$ cat src/rtl/multicycle_controller.sv
// Main control FSM for the multicycle RV32I core: Moore state machine plus
// combinational ALU/immediate decoders driving the shared datapath selects.
module multicycle_controller #(
  parameter bit ENABLE_BNE = 1'b0
) (
  input  logic       clk,
  input  logic       reset,
  input  logic [6:0] op,
  input  logic [2:0] funct3,
  input  logic       funct7b5,
  input  logic       Zero,
  output logic       PCWrite,
  output logic       AdrSrc,
  output logic       MemWrite,
  output logic       IRWrite,
  output logic [1:0] ResultSrc,
  output logic [1:0] ALUSrcA,
  output logic [1:0] ALUSrcB,
  output logic [2:0] ALUControl,
  output logic [1:0] ImmSrc,
  output logic       RegWrite,
  output logic [3:0] state
);

  typedef enum logic [3:0] {
    StFetch    = 4'd0,
    StDecode   = 4'd1,
    StMemAdr   = 4'd2,
    StMemRead  = 4'd3,
    StMemWb    = 4'd4,
    StMemWrite = 4'd5,
    StExecuteR = 4'd6,
    StExecuteI = 4'd7,
    StAluWb    = 4'd8,
    StBeq      = 4'd9,
    StJal      = 4'd10
  } state_e;

  localparam logic [6:0] OpLoad   = 7'b0000011;
  localparam logic [6:0] OpStore  = 7'b0100011;
  localparam logic [6:0] OpRType  = 7'b0110011;
  localparam logic [6:0] OpIAlu   = 7'b0010011;
  localparam logic [6:0] OpBranch = 7'b1100011;
  localparam logic [6:0] OpJal    = 7'b1101111;

  state_e     state_q;
  logic       pc_update;
  logic       branch;
  logic       taken;
  logic [1:0] alu_op;

  always_ff @(posedge clk or posedge reset) begin
    if (reset) begin
      state_q <= StFetch;
    end else begin
      case (state_q)
        StFetch:  state_q <= StDecode;
        StDecode: begin
          case (op)
            OpLoad, OpStore: state_q <= StMemAdr;
            OpRType:         state_q <= StExecuteR;
            OpIAlu:          state_q <= StExecuteI;
            OpBranch:        state_q <= StBeq;
            OpJal:           state_q <= StJal;
            default:         state_q <= StFetch;
          endcase
        end
        StMemAdr:   state_q <= (op == OpStore) ? StMemWrite : StMemRead;
        StMemRead:  state_q <= StMemWb;
        StMemWb:    state_q <= StFetch;
        StMemWrite: state_q <= StFetch;
        StExecuteR: state_q <= StAluWb;
        StExecuteI: state_q <= StAluWb;
        StAluWb:    state_q <= StFetch;
        StBeq:      state_q <= StFetch;
        StJal:      state_q <= StAluWb;
        default:    state_q <= StFetch;
      endcase
    end
  end

  assign state = state_q;

  always_comb begin
    pc_update = 1'b0;
    branch    = 1'b0;
    AdrSrc    = 1'b0;
    MemWrite  = 1'b0;
    IRWrite   = 1'b0;
    RegWrite  = 1'b0;
    ResultSrc = 2'b00;
    ALUSrcA   = 2'b00;
    ALUSrcB   = 2'b00;
    alu_op    = 2'b00;
    case (state_q)
      StFetch: begin
        IRWrite   = 1'b1;
        pc_update = 1'b1;
        ALUSrcB   = 2'b10;
        ResultSrc = 2'b10;
      end
      StDecode: begin
        ALUSrcA = 2'b01;
        ALUSrcB = 2'b01;
      end
      StMemAdr: begin
        ALUSrcA = 2'b10;
        ALUSrcB = 2'b01;
      end
      StMemRead: AdrSrc = 1'b1;
      StMemWb: begin
        ResultSrc = 2'b01;
        RegWrite  = 1'b1;
      end
      StMemWrite: begin
        AdrSrc   = 1'b1;
        MemWrite = 1'b1;
      end
      StExecuteR: begin
        ALUSrcA = 2'b10;
        alu_op  = 2'b10;
      end
      StExecuteI: begin
        ALUSrcA = 2'b10;
        ALUSrcB = 2'b01;
        alu_op  = 2'b10;
      end
      StAluWb: RegWrite = 1'b1;
      StBeq: begin
        ALUSrcA = 2'b10;
        alu_op  = 2'b01;
        branch  = 1'b1;
      end
      StJal: begin
        ALUSrcA   = 2'b01;
        ALUSrcB   = 2'b10;
        pc_update = 1'b1;
      end
      default: ;
    endcase
  end

  // Branch outcome is evaluated combinationally from the live Zero flag in BEQ.
  always_comb begin
    taken = 1'b0;
    if (funct3 == 3'b000) begin
      taken = Zero;
    end else if (ENABLE_BNE && (funct3 == 3'b001)) begin
      taken = !Zero;
    end
  end

  assign PCWrite = pc_update | (branch & taken);

  always_comb begin
    ALUControl = 3'b000;
    case (alu_op)
      2'b00: ALUControl = 3'b000;
      2'b01: ALUControl = 3'b001;
      default: begin
        case (funct3)
          3'b000:  ALUControl = (op[5] & funct7b5) ? 3'b001 : 3'b000;
          3'b010:  ALUControl = 3'b101;
          3'b110:  ALUControl = 3'b011;
          3'b111:  ALUControl = 3'b010;
          default: ALUControl = 3'b000;
        endcase
      end
    endcase
  end

  always_comb begin
    ImmSrc = 2'b00;
    case (op)
      OpStore:  ImmSrc = 2'b01;
      OpBranch: ImmSrc = 2'b10;
      OpJal:    ImmSrc = 2'b11;
      default:  ImmSrc = 2'b00;
    endcase
  end

endmodule

$ cat config.mk
export PLATFORM = asap7
export DESIGN_NAME = multicycle_controller
export DESIGN_NICKNAME = d
export VERILOG_FILES = /design/src/rtl/multicycle_controller.sv
export SDC_FILE = /design/constraint.sdc
export NUM_CORES = 1
export LEC_CHECK = 0
export BUFFER_PORTS_ARGS = -buffer_cell BUFx2_ASAP7_75t_R
export CORE_UTILIZATION = 47
export CORNER = BC
export DETAILED_ROUTE_END_ITERATION = 16
export PLACE_DENSITY = 0.84
export SLEW_MARGIN = 30
export SYNTH_ARGS = -nofsm -noshare
export SYNTH_HDL_FRONTEND = slang
export SYNTH_SLANG_ARGS = --single-unit
$ cat constraint.sdc
# times in ps, capacitances in fF
create_clock -name clk -period 310 [get_ports clk]
set_input_delay 15.5 -clock clk [delete_from_list [all_inputs] [get_ports clk]]
set_output_delay 15.5 -clock clk [all_outputs]
set_load 0.5 [all_outputs]
==> flow_summary.toml, run 1 <==
[run_status]
status = "complete, no violations"

[setup_path]
worst-setup-path-type = "reg -> out"
crit_family = "flip-flops"
critical_path_arrival_ps = 183
slowest_stage = "DFFASRHQNx1"
cp-start-kind = "register"
reg2reg_depth = 4
cp.depth = 5
cp_max_fo = 8
slowest_delay_ps = 63
required_ps = 295
path_cells = "INVx3 -> AND3x2 -> OA211x2 -> OR2x2 -> BUFx2"
cp-end-kind = "primary output"
crit_buf_inv = 2

[sta]
setup-violations-final = 0
hold_viol_final = 0
worst_pin_slew_ps = 65.7
tns_ps = 0
slew_viol_final = 0
timing.final.crit_share = 0.640
fin_crit_ps = 199
rsz0062_at_grt = "false"
maxClockFrequency_mhz = 5040
slew_headroom = 0.795
finClkSkew_ps = 1.03

[placement]
dp_hpwl_um = 160
port_buffers = 33
gp_congestion = 0.491
post-place-cells = 133

[layout]
fillCellCount = 91
area.growth.synth_to_final_pct = 41.5
layoutNonFillerInstCount = 137
antennaDiodeCount = 0
mostFrequentLayoutCells = "BUFx2, AND3x1, AND2x2"
drive_above_1_share = 0.587
largest_reg_flops = 4
final_common_cell = "BUFx2"
fin_nets = 125

[logic_synthesis]
ys_seq_area_frac = 0.196
synth_adder_area_share = 0
synth_cells = 73
synth_xor_area_frac = 0.0642
ys_warn_count = 1
ys_ff_latch = 4
synthSimpleGateAreaFrac = 0.425
synth_comb_area_leader = "simple AND/OR/NAND/NOR gates"
synth_area_um2 = 7.73
synth_compound_gate_area_share = 0.181
synth_cell_types = 25
synth.avg_cell_area_um2 = 0.106

[floorplanning]
num_rows = 14
die_w_um = 6.05
fp.dieArea_um2 = 36.7
core_um2 = 15.1
io_pins = 34
dieHeight_um = 6.05
initial_core_util = 0.512

[clock_network]
insertion_delay_ps = 25
htree_num_levels = 1
ctsResizeCount = 0
cts_made_buffers = 3
clockRootBuffer = "BUFx2"
clk_pin_slew_ps = 7
cts.sinks = 4
ctsHoldBuffers = 1
cts_setup_buffers = 0
cts_max_path_buffers = 2
cts_tree = "done"

[global_routing]
grt_util_all_layers = 0.0680
grt_pass1_wl_um = 313
first_global_vias = 777
grt.overflow.total = 0
grt_max_degree = 12

[flow_run]
cap_violations = 0

[min_path]
hp-class = "in -> async"

[routing]
ant_nets = 0
wirelength_um = 188
detail_route.first_pass.iterations = 2
vias = 791
viasPerCell = 5.77
routedWlPerCell_um = 1.37
post-route-drc-count = 0
drt_iter0_markers = 25

[power]
irDropWorstVdd_uv = 3570
p_leak_nw = 7.07
power_density_nw_per_um2 = 12100
## through the flow
step / util / power (mW) / instance area, µm² / hold slack [ps] / setup WS [ps]
floorplan: - / 0.0836 / 7.86 / 10.8 / 168
global placement: 0.705 / 0.112 / 10.6 / 24.8 / 141
detailed placement: 0.705 / 0.113 / 10.6 / 24.9 / 140
finish: 0.724 / 0.133 / 10.9 / 4.58 / 111
CTS: 0.724 / 0.134 / 10.9 / 4.18 / 113
global route: 0.724 / 0.139 / 10.9 / 3.69 / 106
## report_power, final
| part | internal (mW) | leakage, nW | switching [mW] |
|---|---|---|---|
| sequential | 0.0190 | 0.420 | 0.0116 |
| clock | 0.0127 | 0.130 | 0.00774 |
| combinational | 0.0522 | 6.52 | 0.0294 |
## worst register-to-register path, stage delays in order (launching register included)
cell	delay [ps]
DFFASRHQNx1	66
INVx2	15
AND2x2	21
AND5x1	30
AO32x1	19
## path summary, 6_finish.rpt
check,from,endpoint,slack (ps)
max,state[1],ALUControl[0],111
min,reset,state[3],5
max reg2reg,state[0],state[0],145
min reg2reg,state[2],state[0],70
max in group asynchronous,reset,state[1],296
min in group clk,op[1],state[0],19
## cell usage after synthesis
master       instances  share of area
AND4x2               1          0.015
INVx3                1         0.0094
OR3x2                1          0.013
XNOR2x2              1          0.021
INVx1                7          0.040
OR3x1                1          0.011
BUFx6f               2          0.038
BUFx2                2          0.019
XNOR2x1              1          0.023
AND3x1              13           0.15
NOR2x1               3          0.034
AO21x1               6          0.068
AND3x2               1          0.013
AO32x1               1          0.015
NAND2x1              1          0.011
INVx2                3          0.023
XOR2x2               1          0.021
AND5x1               1          0.015
OR2x2                1          0.011
AND4x1               3          0.040
OA21x2               4          0.053
OA211x2              3          0.045
DFFASRHQNx1          4           0.20
TIEHIx1              1         0.0057
AND2x2              10           0.11
## cells by family (layout without fill, tap and decap cells)
family                 Yosys count  after routing
other                            1              4
buffers and inverters           15             48
flip-flops                       4              4
AND/OR/NAND/NOR                 36             36
AO/OA/AOI/OAI                   14             14
XOR/XNOR                         3              3
## layer usage
metal,routed length [µm],GRT usage,share of wire,vias up
M4,27,0.0394,0.14,17
M2,61,0.129,0.32,391
M1,-,-,-,315
M5,16,0.0393,0.085,0
M7,0,0,0,-
M6,0,0,0,0
M3,82,0.129,0.44,68
## layout make-up
class,count,area (µm²),area share
Tap cell,28,0.816,0.0747
Clock buffer,3,0.219,0.0200
Multi-Input combinational cell,53,5.18,0.473
Timing Repair Buffer,34,2.48,0.227
Inverter,11,0.554,0.0507
Tie cell,4,0.175,0.0160
Sequential cell,4,1.52,0.139
Note: power is estimated with default switching activity, not from simulation.
==> inputs of run 2 (changes only) <==
--- a/config.mk
+++ b/config.mk
@@ -6,10 +6,10 @@
 export NUM_CORES = 1
 export LEC_CHECK = 0
 export BUFFER_PORTS_ARGS = -buffer_cell BUFx2_ASAP7_75t_R
-export CORE_UTILIZATION = 47
+export CORE_UTILIZATION = 44
 export CORNER = BC
 export DETAILED_ROUTE_END_ITERATION = 16
-export PLACE_DENSITY = 0.84
+export PLACE_DENSITY = 0.8
 export SLEW_MARGIN = 30
 export SYNTH_ARGS = -nofsm -noshare
 export SYNTH_HDL_FRONTEND = slang
==> constraint.sdc (replaced) <==
# times in ps, capacitances in fF
create_clock -name clk -period 195 [get_ports clk]
set_input_delay 9.75 -clock clk [delete_from_list [all_inputs] [get_ports clk]]
set_output_delay 9.75 -clock clk [all_outputs]
set_load 0.5 [all_outputs]
==> flow_summary.toml, run 2 (synthesis results as in run 1) <==
[layout]
final_area_um2 = 11.4
fin_nets = 130
mostFrequentLayoutCells = "BUFx2, AND3x1, AND2x2"
antennaDiodeCount = 0
area.growth.synth_to_final_pct = 47.7
fillCellCount = 109
drive_above_1_share = 0.605
final_common_cell = "BUFx2"
largest_reg_flops = 4

[clock_network]
ctsResizeCount = 0
cts_made_buffers = 3
insertion_delay_ps = 25
clk_pin_slew_ps = 7
clockRootBuffer = "BUFx2"
htree_num_levels = 1
cts_tree = "done"
cts.sinks = 4
cts_max_path_buffers = 2

[routing]
drt_iter0_markers = 21
detail_route.first_pass.iterations = 2
routedWlPerCell_um = 1.36
dr_wl_m3_um = 92
wl_m2_um = 61
wirelength_um = 196
post-route-drc-count = 0
ant_nets = 0
top_layer = "M5"
vias = 812
wl_m4_um = 29
viasPerCell = 5.64

[placement]
port_buffers = 33
dp_hpwl_um = 154
place_area_um2 = 10.8
gp_congestion = 0.492

[sta]
maxClockFrequency_mhz = 5430
hold_viol_final = 0
tns_ps = 0
timing.final.crit_share = 0.945
fin_crit_ps = 184
slew_headroom = 0.809
holdWs_ps = 10.9
setup-violations-final = 0
worst_pin_slew_ps = 61.2
rsz0062_at_grt = "false"
slew_viol_final = 0
finClkSkew_ps = 0.965

[setup_path]
cp_max_fo = 8
rr_startpoint = "state[3]"
rrSetupSlack_ps = 40
worst-setup-path-type = "reg -> out"
slowest_stage = "DFFASRHQNx1"
reg2reg_to = "state[0]"
critical_path_arrival_ps = 174
required_ps = 185
cp-start-kind = "register"
cp-end-kind = "primary output"
crit_buf_inv = 2
crit_family = "flip-flops"
reg2reg_depth = 3
path_cells = "INVx2 -> AND3x2 -> OA211x2 -> OR2x2 -> BUFx2"
slowest_delay_ps = 59

[global_routing]
grt_pass1_wl_um = 292
grt_util_all_layers = 0.0617
grt.overflow.total = 0
grt_max_degree = 11
first_global_vias = 729

[power]
power_density_nw_per_um2 = 19500
irDropWorstVdd_uv = 4940
p_leak_nw = 7.62

[floorplanning]
dieHeight_um = 6.19
core_um2 = 16.8
io_pins = 34
num_rows = 15
fp.dieArea_um2 = 38.3
die_w_um = 6.19
initial_core_util = 0.459

[flow_run]
cap_violations = 0

[min_path]
hp-class = "in -> async"

[run_status]
status = "complete, no violations"
-- run 2: per-layer routing --
layer,global-route usage,vias to the layer above
M3,0.121,61
M5,0.0372,0
M4,0.0340,17
M7,0,-
M1,-,325
M6,0,0
M2,0.112,409
-- run 2: what timing repair did --
item | CTS | global route
endpoints found under the hold margin | 4 | 0
setup buffers | 0 | 3
hold buffers | 2 | 0
endpoints found under the setup margin | 0 | 1
-- run 2: worst max path at each step --
| stage | end | startpoint | cells after the start |
|---|---|---|---|
| after floorplan | state[0] | state[2] | 3 |
| after global placement | ALUControl[0] | state[1] | 5 |
| after detailed placement | ALUControl[0] | state[1] | 5 |
| after CTS | ALUControl[0] | state[1] | 5 |
| after global routing | ALUControl[0] | state[2] | 5 |
| final | ALUControl[0] | state[2] | 5 |
-- run 2: stage by stage --
stage	utilization	instances	power [mW]	setup WS (ps)
after floorplan	-	76	0.133	52.8
after global placement	0.641	136	0.185	35.9
after detailed placement	0.641	136	0.186	33.9
after CTS	0.662	141	0.219	6.04
after global routing	0.678	144	0.231	6.63
final	0.678	144	0.223	10.8
-- run 2: power by group --
part	total (mW)	internal (mW)	switching [mW]
Sequential	0.0370	0.0301	0.00690
Clock	0.0325	0.0202	0.0122
Combinational	0.153	0.0904	0.0627
Total	0.223	0.141	0.0819
-- run 2: cell type report --
type | count | area [µm²] | area share
Timing Repair Buffer | 39 | 2.90 | 0.254
Sequential cell | 4 | 1.52 | 0.133
Tap cell | 30 | 0.875 | 0.0766
Clock buffer | 3 | 0.219 | 0.0192
Inverter | 11 | 0.554 | 0.0485
Tie cell | 4 | 0.175 | 0.0153
Multi-Input combinational cell | 53 | 5.18 | 0.453
-- run 2: tightest hold or removal path: stages --
cell and delay [ps]:
BUFx2 10, BUFx2 12, BUFx2 12, INVx1 12
==> inputs of run 3 (changes only) <==
--- a/config.mk
+++ b/config.mk
@@ -10,6 +10,7 @@
 export CORNER = BC
 export DETAILED_ROUTE_END_ITERATION = 16
 export PLACE_DENSITY = 0.8
+export REMOVE_ABC_BUFFERS = 1
 export SLEW_MARGIN = 30
 export SYNTH_ARGS = -nofsm -noshare
 export SYNTH_HDL_FRONTEND = slang
==> flow_summary.toml, run 3 (synthesis results as in run 1) <==
[run_status]
status = "complete, no violations"

[setup_path]
cp-start-kind = "register"
rr_startpoint = "state[3]"
cp_max_fo = 8
worst-setup-path-type = "reg -> out"
required_ps = 185
crit_start = "state[2]"
cp-end-kind = "primary output"
critical_path_arrival_ps = 175

[power]
irDropWorstVdd_uv = 5100
power_density_nw_per_um2 = 19500
p_leak_nw = 7.62
power_mw = 0.223

[sta]
rsz0062_at_grt = "false"
worst_pin_slew_ps = 58.6
slew_viol_final = 0
fin_crit_ps = 185
slew_headroom = 0.817
finClkSkew_ps = 1.39
timing.final.crit_share = 0.947
tns_ps = 0
holdWs_ps = 10.1
hold_viol_final = 0
maxClockFrequency_mhz = 5410
setup-violations-final = 0

[clock_network]
clockRootBuffer = "BUFx2"
cts.sinks = 4
cts_tree = "done"
htree_num_levels = 1
cts_made_buffers = 3
insertion_delay_ps = 26
clk_pin_slew_ps = 8
cts_max_path_buffers = 2

[layout]
antennaDiodeCount = 0
mostFrequentLayoutCells = "BUFx2, AND3x1, AND2x2"
fillCellCount = 103
layoutNonFillerInstCount = 144
final_common_cell = "BUFx2"
area.growth.synth_to_final_pct = 47.7
final_core_util = 0.678
fin_nets = 130
largest_reg_flops = 4
drive_above_1_share = 0.605

[routing]
viasPerCell = 5.46
wirelength_um = 194
drt_iter0_markers = 7
ant_nets = 0
detail_route.first_pass.iterations = 2
vias = 786
routedWlPerCell_um = 1.35
post-route-drc-count = 0

[floorplanning]
io_pins = 34
fp.dieArea_um2 = 38.3
dieHeight_um = 6.19
core_um2 = 16.8
num_rows = 15
die_w_um = 6.19
initial_core_util = 0.459

[placement]
gp_congestion = 0.494
post-place-cells = 136
port_buffers = 33
dp_hpwl_um = 157

[min_path]
hp-class = "in -> async"

[global_routing]
grt_max_degree = 11
first_global_vias = 728
grt_util_all_layers = 0.0636
grt_pass1_wl_um = 296
grt.overflow.total = 0

[flow_run]
cap_violations = 0
## run 3: cell counts in the layout (fill, tap and decap cells not counted)
Identical to the previous run, type by type.
## run 3: final cells by class
cell class	instances	area (µm²)	area share
well taps	30	0.875	0.0766
tie cells	4	0.175	0.0153
repair buffers	39	2.90	0.254
inverters	11	0.554	0.0485
clock buffers	3	0.219	0.0192
multi-input cells	53	5.18	0.453
flip-flops and latches	4	1.52	0.133
## run 3: timing repair
item                                    CTS  global route
endpoints found under the hold margin     4             0
setup buffers                             0             3
resized for setup                         0             0
endpoints found under the setup margin    0             1
hold buffers                              2             0
## run 3: final timing paths
check | to | slack (ps) | cells past startpoint
setup / recovery | ALUControl[0] | 10 | 5
hold / removal | state[2] | 10 | 4
setup reg to reg | state[0] | 42 | 3
hold reg to reg | state[0] | 70 | 1
max in group asynchronous | state[0] | 174 | 4
min in group clk | state[0] | 12 | 3
## run 3: critical path: stages (launching register included)
cell         delay (ps)
DFFASRHQNx1          59
INVx2                16
AND3x2               27
OA211x2              21
OR2x2                14
BUFx2                12
## run 3: report_power, final
group          leakage [nW]  internal, mW  switching [mW]
Combinational          7.07        0.0904          0.0622
Clock                 0.130        0.0203          0.0130
Sequential            0.420        0.0301         0.00692
Total                  7.62         0.141          0.0821
## run 3: metal layers
| layer | global-route usage | wire [µm] |
|---|---|---|
| M2 | 0.114 | 61 |
| M3 | 0.131 | 96 |
| M4 | 0.0340 | 25 |
| M5 | 0.0324 | 10 |
| M6 | 0 | 0 |
| M7 | 0 | 0 |
## run 3: stage by stage
| step | setup WS [ps] | cell area [µm²] |
|---|---|---|
| floorplan | 39.0 | 7.42 |
| global placement | 36.0 | 10.8 |
| detailed placement | 33.6 | 10.8 |
| CTS | 5.10 | 11.2 |
| global route | 6.90 | 11.4 |
| finish | 10.3 | 11.4 |
